File: src/rtl/risco5_io_pkg.sv
// risco5_io_pkg: shared types and constants for the byte-serial pad bridge
package risco5_io_pkg;
  typedef enum logic [2:0] {IDLE, CMD, ADDR, WDATA, TURN, RDATA, RESP} state_t;
  localparam int CMD_WE_BIT = 7;
  localparam int CMD_STRB_LSB = 0;
  localparam logic [7:0] PAD_OE_OUT = 8'hFF;
  localparam int CNT_W = 8;
endpackage

File: src/rtl/risco5_io_bridge_if.sv
// risco5_io_bridge_if: core memory-request/response bus between core (master) and bridge (slave)
interface risco5_io_bridge_if #(
  parameter int ADDR_W = 24,
  parameter int WORD_W = 32
);
  logic              req_valid;
  logic              req_ready;
  logic              req_we;
  logic [ADDR_W-1:0] req_addr;
  logic [WORD_W-1:0] req_wdata;
  logic [WORD_W/8-1:0] req_wstrb;
  logic              rsp_valid;
  logic [WORD_W-1:0] rsp_rdata;
  logic              rsp_err;
  modport master (
    output req_valid, req_we, req_addr, req_wdata, req_wstrb,
    input  req_ready, rsp_valid, rsp_rdata, rsp_err
  );
  modport slave (
    input  req_valid, req_we, req_addr, req_wdata, req_wstrb,
    output req_ready, rsp_valid, rsp_rdata, rsp_err
  );
endinterface

File: src/rtl/risco5_io_shifter.sv
// risco5_io_shifter: byte serialiser (LSB byte out first) / deserialiser (bytes enter at the top) with byte counter
module risco5_io_shifter
  import risco5_io_pkg::*;
#(
  parameter int W = 32
) (
  input  logic             clk,
  input  logic             rst,
  input  logic             load,
  input  logic [W-1:0]     ld_data,
  input  logic [CNT_W-1:0] ld_cnt,
  input  logic             shift,
  input  logic             capture,
  input  logic [7:0]       cap_byte,
  output logic [7:0]       byte_out,
  output logic [W-1:0]     data,
  output logic             last
);
  logic [W-1:0]     sr;
  logic [CNT_W-1:0] cnt;
  always_ff @(posedge clk) begin
    if (rst) begin
      sr  <= '0;
      cnt <= '0;
    end else if (load) begin
      sr  <= ld_data;
      cnt <= ld_cnt;
    end else if (shift) begin
      sr  <= sr >> 8;
      cnt <= cnt - 1'b1;
    end else if (capture) begin
      sr  <= {cap_byte, sr[W-1:8]};
      cnt <= cnt - 1'b1;
    end
  end
  assign byte_out = sr[7:0];
  assign data = sr;
  assign last = cnt == '0;
endmodule

File: src/rtl/risco5_io_bridge.sv
// risco5_io_bridge: serialises core requests onto the 8-bit uio pads under strobe/ack.
// Optional ack timeout with error response when RISCO5_IO_TIMEOUT_EN is defined.
module risco5_io_bridge
  import risco5_io_pkg::*;
#(
  parameter int ADDR_W = 24,
  parameter int WORD_W = 32,
  parameter int TIMEOUT_CYC = 255
) (
  input  logic                clk,
  input  logic                rst,
  risco5_io_bridge_if.slave   bus,
  output logic [7:0]          pad_out,
  output logic [7:0]          pad_oe,
  input  logic [7:0]          pad_in,
  output logic                pad_strobe,
  input  logic                pad_ack,
  output logic                busy
);
  localparam int SW = ADDR_W > WORD_W ? ADDR_W : WORD_W;
  state_t            state, state_d;
  logic              we_q;
  logic [3:0]        strb_q;
  logic [ADDR_W-1:0] addr_q, addr_rev;
  logic [WORD_W-1:0] wdata_q;
  logic              accept, xfer, oe_on, to_err;
  logic [7:0]        cmd_byte, sh_byte;
  logic              sh_load, sh_shift, sh_cap, sh_last;
  logic [SW-1:0]     sh_ld_data, sh_data;
  logic [CNT_W-1:0]  sh_ld_cnt;
  assign accept = state == IDLE && bus.req_valid;
  assign xfer = pad_strobe && pad_ack;
  // address leaves MSB byte first, so the shifter gets it byte-reversed
  for (genvar i = 0; i < ADDR_W/8; i++) begin : g_rev
    assign addr_rev[8*i +: 8] = addr_q[ADDR_W-8-8*i +: 8];
  end
  assign cmd_byte = (8'(we_q) << CMD_WE_BIT) | (8'(we_q ? strb_q : 4'h0) << CMD_STRB_LSB);
`ifdef RISCO5_IO_TIMEOUT_EN
  logic [31:0] tcnt;
  logic        err_q, timeout;
  assign timeout = pad_strobe && !pad_ack && tcnt == 32'(TIMEOUT_CYC - 1);
  always_ff @(posedge clk) begin
    if (rst) begin
      tcnt  <= '0;
      err_q <= 1'b0;
    end else begin
      tcnt  <= (accept || xfer) ? '0 : pad_strobe ? tcnt + 1 : tcnt;
      err_q <= accept ? 1'b0 : timeout ? 1'b1 : err_q;
    end
  end
  assign to_err = err_q;
`else
  assign to_err = 1'b0;
`endif
  always_ff @(posedge clk) begin
    if (rst) begin
      state   <= IDLE;
      we_q    <= 1'b0;
      strb_q  <= '0;
      addr_q  <= '0;
      wdata_q <= '0;
    end else begin
      state <= state_d;
      if (accept) begin
        we_q    <= bus.req_we;
        strb_q  <= 4'(bus.req_wstrb);
        addr_q  <= bus.req_addr;
        wdata_q <= bus.req_wdata;
      end
    end
  end
  always_comb begin
    state_d    = state;
    sh_load    = 1'b0;
    sh_ld_data = '0;
    sh_ld_cnt  = '0;
    sh_shift   = 1'b0;
    sh_cap     = 1'b0;
    case (state)
      IDLE:  if (bus.req_valid) state_d = CMD;
      CMD:   if (xfer) begin
               sh_load    = 1'b1;
               sh_ld_data = SW'(addr_rev);
               sh_ld_cnt  = CNT_W'(ADDR_W/8 - 1);
               state_d    = ADDR;
             end
      ADDR:  if (xfer) begin
               sh_shift = 1'b1;
               if (sh_last) begin
                 sh_load    = we_q;
                 sh_ld_data = SW'(wdata_q);
                 sh_ld_cnt  = CNT_W'(WORD_W/8 - 1);
                 state_d    = we_q ? WDATA : TURN;
               end
             end
      WDATA: if (xfer) begin
               sh_shift = 1'b1;
               if (sh_last) state_d = RESP;
             end
      TURN:  begin
               sh_load   = 1'b1;
               sh_ld_cnt = CNT_W'(WORD_W/8 - 1);
               state_d   = RDATA;
             end
      RDATA: if (xfer) begin
               sh_cap = 1'b1;
               if (sh_last) state_d = RESP;
             end
      RESP:  state_d = IDLE;
      default: state_d = IDLE;
    endcase
`ifdef RISCO5_IO_TIMEOUT_EN
    if (timeout) state_d = RESP;
`endif
  end
  risco5_io_shifter #(.W(SW)) u_shifter (
    .clk      (clk),
    .rst      (rst),
    .load     (sh_load),
    .ld_data  (sh_ld_data),
    .ld_cnt   (sh_ld_cnt),
    .shift    (sh_shift),
    .capture  (sh_cap),
    .cap_byte (pad_in),
    .byte_out (sh_byte),
    .data     (sh_data),
    .last     (sh_last)
  );
  assign oe_on = state inside {CMD, ADDR, WDATA};
  assign pad_strobe = state inside {CMD, ADDR, WDATA, RDATA};
  assign pad_oe = oe_on ? PAD_OE_OUT : 8'h00;
  assign pad_out = state == CMD ? cmd_byte : oe_on ? sh_byte : 8'h00;
  assign busy = state != IDLE;
  assign bus.req_ready = state == IDLE;
  assign bus.rsp_valid = state == RESP;
  assign bus.rsp_err = bus.rsp_valid && to_err;
  assign bus.rsp_rdata = (bus.rsp_valid && !we_q && !to_err) ? sh_data[SW-1 -: WORD_W] : '0;
endmodule

File: src/flat_wrapper.sv
// flat-port wrapper written by rule: the top's interface ports become plain ports
module risco5_io_bridge_flat import risco5_io_pkg::*;
#(
  parameter int ADDR_W = 24,
  parameter int WORD_W = 32,
  parameter int TIMEOUT_CYC = 255
)
  (clk, rst, pad_out, pad_oe, pad_in, pad_strobe, pad_ack, busy, bus_req_valid, bus_req_we, bus_req_addr, bus_req_wdata, bus_req_wstrb, bus_req_ready, bus_rsp_valid, bus_rsp_rdata, bus_rsp_err);
  risco5_io_bridge_if #(.ADDR_W(ADDR_W), .WORD_W(WORD_W)) bus_i ();
  input  logic clk;
  input  logic rst;
  output logic [7:0] pad_out;
  output logic [7:0] pad_oe;
  input  logic [7:0] pad_in;
  output logic pad_strobe;
  input  logic pad_ack;
  output logic busy;
  input wire logic [$bits(bus_i.req_valid)-1:0] bus_req_valid;
  input wire logic [$bits(bus_i.req_we)-1:0] bus_req_we;
  input wire logic [$bits(bus_i.req_addr)-1:0] bus_req_addr;
  input wire logic [$bits(bus_i.req_wdata)-1:0] bus_req_wdata;
  input wire logic [$bits(bus_i.req_wstrb)-1:0] bus_req_wstrb;
  output wire logic [$bits(bus_i.req_ready)-1:0] bus_req_ready;
  output wire logic [$bits(bus_i.rsp_valid)-1:0] bus_rsp_valid;
  output wire logic [$bits(bus_i.rsp_rdata)-1:0] bus_rsp_rdata;
  output wire logic [$bits(bus_i.rsp_err)-1:0] bus_rsp_err;
  assign bus_i.req_valid = bus_req_valid;
  assign bus_i.req_we = bus_req_we;
  assign bus_i.req_addr = bus_req_addr;
  assign bus_i.req_wdata = bus_req_wdata;
  assign bus_i.req_wstrb = bus_req_wstrb;
  assign bus_req_ready = bus_i.req_ready;
  assign bus_rsp_valid = bus_i.rsp_valid;
  assign bus_rsp_rdata = bus_i.rsp_rdata;
  assign bus_rsp_err = bus_i.rsp_err;
  risco5_io_bridge #(.ADDR_W(ADDR_W), .WORD_W(WORD_W), .TIMEOUT_CYC(TIMEOUT_CYC)) u_core (.clk(clk), .rst(rst), .bus(bus_i), .pad_out(pad_out), .pad_oe(pad_oe), .pad_in(pad_in), .pad_strobe(pad_strobe), .pad_ack(pad_ack), .busy(busy));
endmodule
File: config.mk
export PLATFORM = asap7
export DESIGN_NAME = risco5_io_bridge_flat
export DESIGN_NICKNAME = d
export VERILOG_FILES = /design/src/rtl/risco5_io_pkg.sv /design/src/rtl/risco5_io_bridge_if.sv /design/src/rtl/risco5_io_shifter.sv /design/src/rtl/risco5_io_bridge.sv /design/src/flat_wrapper.sv
export SDC_FILE = /design/constraint.sdc
export NUM_CORES = 1
export LEC_CHECK = 0
export BUFFER_PORTS_ARGS = -buffer_cell BUFx2_ASAP7_75t_R
export CORE_MARGIN = 1
export CORE_UTILIZATION = 55
export CORNER = BC
export DETAILED_ROUTE_END_ITERATION = 6
export PLACE_DENSITY = 0.8
export SLEW_MARGIN = 40
export SYNTH_ARGS = -nofsm -noshare
export SYNTH_HDL_FRONTEND = slang
export SYNTH_SLANG_ARGS = --single-unit
File: constraint.sdc
# times in ps, capacitances in fF
create_clock -name clk -period 520 [get_ports clk]
set_input_delay 156 -clock clk [delete_from_list [all_inputs] [get_ports clk]]
set_output_delay 156 -clock clk [all_outputs]
set_load 0.5 [all_outputs]
==> flow_metrics.env, run 1 <==
export IMPL_outcome="finished clean"
export IMPL_r2r_start="u_core.state[0]$_SDFFE_PP0P_"
export IMPL_cp_slowest_cell="DFFHQNx1"
export IMPL_period_share=0.901
export IMPL_hpwl_um=1170
export IMPL_yosys_register_bits=104
export IMPL_start_util=0.555
export IMPL_max_freq_ghz=2.13
export IMPL_synth_top_cell_area_share=0.403
export IMPL_pin_count=126
export IMPL_core_um2=135
export IMPL_m2_usage=0.250
export IMPL_die_width_um=13.7
export IMPL_wl_per_cell_um=2.28
export IMPL_tritoncts="done"
export IMPL_arrival_ps=313
export IMPL_dr_pass1_iters=6
export IMPL_die_area_um2=187
export IMPL_m3_usage=0.201
export IMPL_grt_ovfl_total=0
export IMPL_yosys_cell_types_count=31
export IMPL_fin_ws_ps=51.3
export IMPL_cts_root_buffer="BUFx4"
export IMPL_fin_skew_ps=3.73
export IMPL_synth_area_um2=75.2
export IMPL_seq_area_um2=30.3
export IMPL_wl_m2_um=610
export IMPL_placed_cells=720
export IMPL_route_m4_wl_um=228
export IMPL_cp_max_fo=19
export IMPL_yosysWarnings=1
export IMPL_leakagePower_nw=51.1
export IMPL_period_needed_ps=469
export IMPL_hold_start="u_core.u_shifter.data[10]$_SDFFE_PP0P_"
export IMPL_grt_pass1_wl_um=2640
export IMPL_hold_depth=1
export IMPL_numPortBuffers=124
export IMPL_stdcell_count=739
export IMPL_wl_m3_um=781
export IMPL_cts_resized=0
export IMPL_synth_largest_area_cell="DFFHQNx1"
export IMPL_grt_max_degree=64
export IMPL_relSlewSlack=0.558
export IMPL_crit_chain="INVx1 -> AND3x1 -> NAND2x2 -> NOR2x1 -> BUFx2"
export IMPL_dr_first_iter_drc_count=122
export IMPL_final_hold_violation_count=0
export IMPL_start_kind="flop"
export IMPL_powerDensity_mw_per_mm2=14500
export IMPL_clk_pin_slew_ps=22
export IMPL_multiInputGateArea_um2=37.4
export IMPL_postRouteAntennaNets=0
export IMPL_ys_seq_area_frac=0.403
export IMPL_tightestPinTransition_ps=141
export IMPL_syn_inst=569
export IMPL_drv_cap=0
export IMPL_critPathMaxStageDelay_ps=74
export IMPL_setup_viol=0
export IMPL_num_rows=43
export IMPL_crit_required_ps=364
export IMPL_place_ws_ps=115
export IMPL_vias=5744
export IMPL_remaining_drc_errors=0
export IMPL_ys_top_cells_by_area="DFFHQNx1 (40%), OA211x2 (9.9%), AO21x1 (5.9%), BUFx2 (4.8%), OAI22x1 (4.7%)"
export IMPL_clkSinkCount=104
export IMPL_rr_endpoint="u_core.u_shifter.cnt[5]$_SDFFE_PP0P_"
export IMPL_clk_path_buf_depth=2
export IMPL_area_delta_synth_final_pct=12.7
export IMPL_drive_above_1_share=0.423
export IMPL_reg2reg_slack_ps=197
export IMPL_globalplace_congestion=0.591
export IMPL_report_final_slew_viol_count=0
export IMPL_hp_class="reg -> reg"
export IMPL_fin_tns_setup_ps=0
export IMPL_top_usage_layer="M2"
export IMPL_path_class="reg -> out"
export IMPL_rsz0062_at_grt="false"
export IMPL_crit_path_end_kind="output pin"
export IMPL_antennaDiodeCount=0
export IMPL_grt_pass1_vias=5300
export IMPL_wl_um=1680
export IMPL_layout_nets=722
export IMPL_cts_setup_buffers=0
export IMPL_n_fill_cell=716
export IMPL_via_per_inst=7.77
export IMPL_hold_end="u_core.u_shifter.data[2]$_SDFFE_PP0P_"
export IMPL_die_h_um=13.7
export IMPL_syn_nets=642
export IMPL_peakVddDrop_mv=4.55
export IMPL_m4_usage=0.0456
export IMPL_htreeDepth=3
export IMPL_clock_latency_ps=50
export IMPL_avgSynthCellArea_um2=0.132
export IMPL_ff2ff_path_depth=5
export IMPL_cts_buffers=9
export IMPL_cts_hold_buf=0
export IMPL_grt_usage=0.108
-- report_power, final --
group | internal (W) | switching (W)
sequential | 0.000461 | 0.0000760
combinational | 0.000252 | 0.000266
clock | 0.0000764 | 0.0000983
total | 0.000790 | 0.000440
-- state kept, by name (all words and copies together) (netlist names) --
register / count
u_core.we_q: 1
u_core.addr_q: 24
u_core.state: 3
u_core.strb_q: 4
u_core.u_shifter.cnt: 8
u_core.u_shifter.data: 32
u_core.wdata_q: 32
-- stage by stage --
stage | power, W | instance area [um2] | hold slack, ps | utilization
finish | 0.00123 | 84.7 | 45.9 | 0.626
global route | 0.00127 | 84.7 | 48.2 | 0.626
CTS | 0.00122 | 83.8 | 45.6 | 0.619
detailed placement | 0.00105 | 82.1 | 45.6 | 0.606
global placement | 0.00105 | 82.1 | 45.4 | 0.606
floorplan | 0.00101 | 75.2 | 44.2 | -
-- critical path, delay by kind of cell (launching register included) --
kind | cells | cell delay (ps)
buffers and inverters | 2 | 50
DFF | 1 | 74
and+or+nand+nor | 3 | 127
-- area by class of cell --
class                   count  area share
clock buffers              13      0.0186
clock inverters             2     0.00172
inverters                  56      0.0291
multi-input cells         345       0.441
flip-flops and latches    104       0.358
well taps                  86      0.0296
tie cells                   1    0.000516
repair buffers            132       0.122
-- Yosys cell counts --
library cell and number:
AND4x1 5, OAI21x1 1, NOR2x1 26, OR3x1 5, TIELOx1 1, AOI211x1 12
AND2x4 1, NAND2x1 28, XNOR2x2 5, INVx2 1, BUFx6f 4, AO22x1 1
BUFx4f 1, AO21x1 51, OA21x2 34, BUFx2 49, AOI21x1 14, AND2x2 15
NAND2x2 4, NAND3x1 1, OA211x2 64, AND5x2 1, AND3x1 21, AND5x1 1
INVx1 55, OR4x1 2, OAI22x1 24, DFFHQNx1 104, AO32x1 26, OR2x2 3
BUFx3 9
-- how the worst max path moves through the flow --
stage                                 start                 to  slack [ps]  cells after the start
3_5_place_dp   u_core.state[2]$_SDFFE_PP0P_   bus_rsp_rdata[6]         115                      5
6_report       u_core.state[2]$_SDFFE_PP0P_   bus_rsp_rdata[8]          51                      5
2_1_floorplan  u_core.state[1]$_SDFFE_PP0P_  bus_rsp_rdata[10]         191                      8
3_3_place_gp   u_core.state[2]$_SDFFE_PP0P_  bus_rsp_rdata[13]         121                      5
4_1_cts        u_core.state[2]$_SDFFE_PP0P_   bus_rsp_rdata[6]          58                      5
5_1_grt        u_core.state[2]$_SDFFE_PP0P_   bus_rsp_rdata[6]          39                      5
-- logic make-up (layout without fill, tap and decap cells) --
logic type / after synthesis / count (layout) / share of synthesized area
AOI/OAI and AO/OA: 227 / 227 / 0.345
xor gates and xnor gates: 5 / 5 / 0.0107
buffers and inverters: 119 / 203 / 0.100
DFF: 104 / 104 / 0.403
other: 1 / 1 / 0.000582
and+or+nand+nor: 113 / 113 / 0.141
-- cells in the final DEF, fill, tap and decap left out, types with 5 or more instances in the layout --
cell type  instances
INVx1             55
AND4x1             5
AO32x1            26
AOI211x1          12
NOR2x1            26
NAND2x1           27
NAND2x2            5
OR3x1              5
AO21x1            51
OA211x2           64
AND2x2            15
AND3x1            21
AOI21x1           14
BUFx4              9
OA21x2            34
DFFHQNx1         104
XNOR2x2            5
OAI22x1           24
BUFx2            127
-- metal layers --
layer | up-vias | part of all wire
M1 | 2175 | -
M2 | 3032 | 0.36
M3 | 467 | 0.46
M4 | 70 | 0.14
M5 | 0 | 0.036
M6 | 0 | 0
M7 | - | 0
No activity file was read; power rests on OpenSTA's default activity.
==> inputs of run 2 (changes only) <==
--- a/config.mk
+++ b/config.mk
@@ -11,7 +11,10 @@
 export CORNER = BC
 export DETAILED_ROUTE_END_ITERATION = 6
 export PLACE_DENSITY = 0.8
+export REMOVE_ABC_BUFFERS = 1
 export SLEW_MARGIN = 40
 export SYNTH_ARGS = -nofsm -noshare
 export SYNTH_HDL_FRONTEND = slang
+export SYNTH_HIERARCHICAL = 1
+export SYNTH_MINIMUM_KEEP_SIZE = 0
 export SYNTH_SLANG_ARGS = --single-unit
==> run 2 against run 1 <==
  * Non-clock buffer count down 1
  * Critical path type unchanged
  * Combinational power decreased by 6.8%
  * Synthesized area is 5.2% higher
  * Setup slack improved by 18 ps
  * Die area rose by 4.4%
  * Largest power group unchanged
  * First-iteration DRC count rose by 84%
  * Highest routed layer unchanged
  * Largest cell class unchanged
==> flow_metrics.env, run 2 <==
export IMPL_final_cell_mix="BUFx2 (126), DFFHQNx1 (104), OA211x2 (94)"
export IMPL_grt_pass1_vias=5389
export IMPL_place_ws_ps=90.7
export IMPL_htreeDepth=3
export IMPL_antennaDiodeCount=0
export IMPL_clk_path_buf_depth=2
export IMPL_cp_max_fo=32
export IMPL_dr_pass1_iters=3
export IMPL_cts_setup_buffers=0
export IMPL_crit_required_ps=364
export IMPL_remaining_drc_errors=0
export IMPL_start_kind="flop"
export IMPL_num_rows=44
export IMPL_vias=5658
export IMPL_ys_seq_area_frac=0.384
export IMPL_tritoncts="done"
export IMPL_cp_slowest_cell="DFFHQNx1"
export IMPL_holdWs_ps=41.2
export IMPL_path_class="reg -> out"
export IMPL_peakVddDrop_mv=3.25
export IMPL_report_final_slew_viol_count=0
export IMPL_cts_buffers=9
export IMPL_ys_top_cells_by_area="DFFHQNx1 (38%), OA211x2 (14%), NAND2x1 (9.2%), AOI211x1 (5.3%), AND2x2 (4.8%)"
export IMPL_die_area_um2=196
export IMPL_yosys_register_bits=104
export IMPL_period_needed_ps=450
export IMPL_crit_chain="NOR2x1 -> AND3x1 -> AND2x2 -> BUFx2"
export IMPL_numPortBuffers=124
export IMPL_drive_above_1_share=0.445
export IMPL_synth_top_cell_area_share=0.384
export IMPL_grt_max_degree=53
export IMPL_outcome="finished clean"
export IMPL_cts_hold_buf=0
export IMPL_cts_root_buffer="BUFx4"
export IMPL_synth_largest_area_cell="DFFHQNx1"
export IMPL_synth_area_um2=79.1
export IMPL_postRouteAntennaNets=0
export IMPL_p_total_w=0.00122
export IMPL_critPathMaxStageDelay_ps=86
export IMPL_crit_path_end_kind="output pin"
export IMPL_via_per_inst=7.31
export IMPL_seq_area_um2=30.3
export IMPL_hp_class="reg -> reg"
export IMPL_wl_per_cell_um=2.07
export IMPL_wl_um=1600
export IMPL_synth_main_ff_cell="DFFHQNx1"
export IMPL_clkSinkCount=104
export IMPL_fin_util=0.617
export IMPL_leakagePower_nw=52.3
export IMPL_hpwl_um=1120
export IMPL_globalplace_congestion=0.557
export IMPL_tightestPinTransition_ps=160
export IMPL_grt_pass1_wl_um=2570
export IMPL_crit_buf_inv=1
export IMPL_yosys_cell_count_top_type="DFFHQNx1"
export IMPL_rsz0062_at_grt="false"
export IMPL_setup_viol=0
export IMPL_start_util=0.558
export IMPL_yosys_cell_types_count=29
export IMPL_grt_usage=0.101
export IMPL_max_freq_ghz=2.22
export IMPL_cp_top_family="simple AND/OR/NAND/NOR gates"
export IMPL_die_h_um=14.0
export IMPL_clock_latency_ps=50
export IMPL_fin_tns_setup_ps=0
export IMPL_core_um2=142
export IMPL_die_width_um=14.0
export IMPL_period_share=0.866
export IMPL_powerDensity_mw_per_mm2=13900
export IMPL_cts_resized=0
export IMPL_avgSynthCellArea_um2=0.130
export IMPL_mostFrequentLayoutCell="BUFx2"
export IMPL_drv_cap=0
export IMPL_clk_pin_slew_ps=22
export IMPL_fin_ws_ps=69.6
export IMPL_synthTopCellsByCount="DFFHQNx1 (104), OA211x2 (94), NAND2x1 (83)"
export IMPL_final_hold_violation_count=0
export IMPL_multiInputGateArea_um2=40.4
export IMPL_dr_first_iter_drc_count=225
export IMPL_yosysWarnings=34
export IMPL_area_delta_synth_final_pct=10.7
export IMPL_pin_count=126
export IMPL_syn_inst=606
export IMPL_relSlewSlack=0.499
export IMPL_n_fill_cell=760
export IMPL_grt_ovfl_total=0
export IMPL_layout_nets=755
export IMPL_async_flop_share=0
export IMPL_fin_skew_ps=3.70
export IMPL_arrival_ps=294
-- run 2: path summary, 6_finish.rpt --
kind / slack, ps / endpoint / from / depth (start not counted)
worst max-delay path: 70 / bus_rsp_rdata[21] / u_core/state[2]$_SDFFE_PP0P_ / 4
worst max register to register: 128 / u_core/u_shifter/data[19]$_SDFFE_PP0P_ / u_core/state[2]$_SDFFE_PP0P_ / 8
worst min register to register: 41 / u_core/u_shifter/data[6]$_SDFFE_PP0P_ / u_core/u_shifter/data[6]$_SDFFE_PP0P_ / 1
worst min-delay path: 41 / u_core/u_shifter/data[6]$_SDFFE_PP0P_ / u_core/u_shifter/data[6]$_SDFFE_PP0P_ / 1
-- run 2: per-layer routing --
metal | up-vias | share of wire | GRT usage | routed length (um)
M1 | 2238 | - | - | -
M2 | 3021 | 0.40 | 0.230 | 638
M3 | 335 | 0.47 | 0.192 | 752
M4 | 64 | 0.097 | 0.0402 | 156
M5 | 0 | 0.035 | 0.0309 | 56
M6 | 0 | 0 | 0 | 0
M7 | - | 0 | 0 | 0
-- run 2: metrics by stage --
step                      std cells  area (um2)
after detailed placement        759        85.6
final                           774        87.5
after floorplan                 540        73.3
after global routing            774        87.5
after CTS                       774        87.5
after global placement          759        85.6
-- run 2: report_power, final --
group | internal, W | total, W | switching [W] | leakage [nW]
logic | 0.000240 | 0.000483 | 0.000242 | 33.9
clock network | 0.0000904 | 0.000189 | 0.0000987 | 1.59
registers | 0.000461 | 0.000545 | 0.0000838 | 16.8
-- run 2: layout make-up --
| type | count | share of cell area |
|---|---|---|
| Inverter | 53 | 0.0265 |
| Tie cell | 7 | 0.00350 |
| Clock buffer | 14 | 0.0212 |
| Timing Repair Buffer | 131 | 0.111 |
| Sequential cell | 104 | 0.346 |
| Tap cell | 88 | 0.0293 |
| Clock inverter | 1 | 0.000833 |
| Multi-Input combinational cell | 376 | 0.461 |
-- run 2: kinds of logic after synthesis --
group / after synthesis / synth area share
AOI/OAI and AO/OA: 205 / 0.317
DFF: 104 / 0.384
buffers and inverters: 125 / 0.105
other: 1 / 0.000553
and+or+nand+nor: 171 / 0.193
==> inputs of run 3 (changes only) <==
--- a/config.mk
+++ b/config.mk
@@ -5,12 +5,14 @@
 export SDC_FILE = /design/constraint.sdc
 export NUM_CORES = 1
 export LEC_CHECK = 0
+export ABC_AREA = 1
 export BUFFER_PORTS_ARGS = -buffer_cell BUFx2_ASAP7_75t_R
+export CORE_ASPECT_RATIO = 2
 export CORE_MARGIN = 1
 export CORE_UTILIZATION = 55
 export CORNER = BC
 export DETAILED_ROUTE_END_ITERATION = 6
-export PLACE_DENSITY = 0.8
+export PLACE_DENSITY = 0.79
 export REMOVE_ABC_BUFFERS = 1
 export SLEW_MARGIN = 40
 export SYNTH_ARGS = -nofsm -noshare
==> run 3 against run 2 <==
  * Register-to-register slack better by 56 ps
  * Global-route usage down 0.40 points
  * Sequential power down 20%
  * Power down 15%
  * Clock power down 15%
  * Synthesized cell count up 16%
  * First-iteration DRC count down 38%
  * Utilization down 0.13 points
  * Largest power group is now combinational logic
==> flow_metrics.env, run 3 <==
export IMPL_cts_root_buffer="BUFx4"
export IMPL_area_delta_synth_final_pct=11.0
export IMPL_final_hold_violation_count=0
export IMPL_avgSynthCellArea_um2=0.122
export IMPL_pin_count=126
export IMPL_cp_max_fo=34
export IMPL_core_um2=154
export IMPL_grt_ovfl_total=0
export IMPL_yosys_register_bits=104
export IMPL_synth_largest_area_cell="DFFHQNx1"
export IMPL_peakVddDrop_mv=4.04
export IMPL_wl_per_cell_um=1.79
export IMPL_clock_latency_ps=50
export IMPL_synthTopCellsByCount="OA21x2 (129), NOR2x1 (105), DFFHQNx1 (104)"
export IMPL_grt_pass1_wl_um=2660
export IMPL_die_width_um=10.8
export IMPL_grt_usage=0.0969
export IMPL_via_per_inst=6.50
export IMPL_num_rows=65
export IMPL_n_fill_cell=875
export IMPL_grt_max_degree=91
export IMPL_rsz0062_at_grt="false"
export IMPL_crit_path_end_kind="output pin"
export IMPL_numPortBuffers=124
export IMPL_start_util=0.555
export IMPL_outcome="finished clean"
export IMPL_drv_cap=0
export IMPL_path_class="reg -> out"
export IMPL_antennaDiodeCount=0
export IMPL_yosys_cell_count_top_type="OA21x2"
export IMPL_crit_required_ps=364
export IMPL_dr_first_iter_drc_count=139
export IMPL_setup_viol=0
export IMPL_final_cell_mix="OA21x2 (129), BUFx2 (124), NOR2x1 (105)"
export IMPL_globalplace_congestion=0.543
export IMPL_hpwl_um=1150
export IMPL_mostFrequentLayoutCell="OA21x2"
export IMPL_cts_buffers=9
export IMPL_synth_area_um2=85.7
export IMPL_remaining_drc_errors=0
export IMPL_cts_setup_buffers=0
export IMPL_htreeDepth=3
export IMPL_die_area_um2=213
export IMPL_postRouteAntennaNets=0
export IMPL_leakagePower_nw=57.0
export IMPL_cts_resized=0
export IMPL_syn_inst=703
export IMPL_clkSinkCount=104
export IMPL_p_total_w=0.00104
export IMPL_final_area_um2=95.2
export IMPL_die_h_um=19.7
export IMPL_tritoncts="done"
export IMPL_ys_top_cells_by_area="DFFHQNx1 (35%), OA21x2 (15%), NOR2x1 (11%), NAND2x1 (7.1%), OAI22x1 (4.1%)"
export IMPL_relSlewSlack=0.377
export IMPL_hp_class="reg -> reg"
export IMPL_ys_seq_area_frac=0.354
export IMPL_placed_cells=899
export IMPL_wl_um=1640
export IMPL_dr_pass1_iters=4
export IMPL_period_needed_ps=398
export IMPL_fin_skew_ps=3.77
export IMPL_powerDensity_mw_per_mm2=10900
export IMPL_report_final_slew_viol_count=0
export IMPL_yosys_cell_types_count=29
export IMPL_drive_above_1_share=0.369
export IMPL_synth_top_cell_area_share=0.354
export IMPL_stdcell_count=915
export IMPL_dpl_cell_area_um2=93.4
export IMPL_yosysWarnings=34
export IMPL_grt_pass1_vias=6025
export IMPL_tightestPinTransition_ps=200
export IMPL_synth_main_ff_cell="DFFHQNx1"
export IMPL_arrival_ps=242
export IMPL_fin_util=0.616
export IMPL_max_freq_ghz=2.51
export IMPL_clk_path_buf_depth=2
export IMPL_start_kind="flop"
export IMPL_cts_hold_buf=0
export IMPL_vias=5950
export IMPL_period_share=0.766
export IMPL_async_flop_share=0
export IMPL_clk_pin_slew_ps=23
export IMPL_layout_nets=853
## run 3: cell types whose count changed after synthesis, sizes merged, moves of 5 or more
cell	change
AND3	+15
NAND2	-10
OA211	-94
NOR2	+96
AND2	-41
AO21	+5
AO22	+8
OA21	+113
AOI21	+15
OAI21	+9
INV	+11
AOI211	-23
## run 3: critical path: stages, from the launching register on
cell and delay [ps]:
DFFHQNx1 78, NOR2x2 64, AND3x1 29, BUFx2 14
## run 3: power by group
part	total [W]	switching (W)	internal, W
combinational	0.000443	0.000245	0.000197
sequential	0.000435	0.0000421	0.000393
clock	0.000161	0.000107	0.0000540
total	0.00104	0.000394	0.000644
## run 3: per-layer routing
metal | up-vias | track usage | wire length [um]
M1 | 2444 | - | -
M2 | 3155 | 0.187 | 554
M3 | 271 | 0.214 | 882
M4 | 80 | 0.0245 | 109
M5 | 0 | 0.0418 | 89
M6 | 0 | 0 | 0
M7 | - | 0 | 0
## run 3: path summary, 6_finish.rpt
kind                                        startpoint                                    to  slack (ps)  cells after the start
setup / recovery          u_core/state[2]$_SDFFE_PP0P_                     bus_rsp_rdata[19]         122                      3
hold / removal    u_core/u_shifter/cnt[0]$_SDFFE_PP0P_  u_core/u_shifter/cnt[0]$_SDFFE_PP0P_          43                      1
setup reg to reg          u_core/state[2]$_SDFFE_PP0P_  u_core/u_shifter/cnt[0]$_SDFFE_PP0P_         184                      8
hold reg to reg   u_core/u_shifter/cnt[0]$_SDFFE_PP0P_  u_core/u_shifter/cnt[0]$_SDFFE_PP0P_          43                      1
## run 3: logic make-up (layout without fill, tap and decap cells)
group	count (synthesis)	after routing	synth area share
AO/OA/AOI/OAI	235	235	0.297
AND/OR/NAND/NOR	227	227	0.240
buffers and inverters	135	211	0.107
flip-flops	104	104	0.354
other	1	7	0.000510
XOR/XNOR	1	1	0.00187
## run 3: final cells by class
cell class	count	area (um2)	area share
multi-input combinational	463	46.2	0.485
sequential	104	30.3	0.319
timing repair buffer	131	10.0	0.105
tap	130	3.79	0.0398
inverter	64	2.83	0.0297
clock buffer	10	1.04	0.0109
clock inverter	6	0.714	0.00751
tie	7	0.306	0.00322
## run 3: through the flow
step / setup TNS, ps / hold WS, ps / setup WS [ps]
2_1_floorplan: -6638 / 40.1 / -181
3_3_place_gp: 0 / 41.1 / 129
3_5_place_dp: 0 / 42.5 / 125
4_1_cts: 0 / 43.3 / 122
5_1_grt: 0 / 44.4 / 111
6_report: 0 / 43.3 / 122
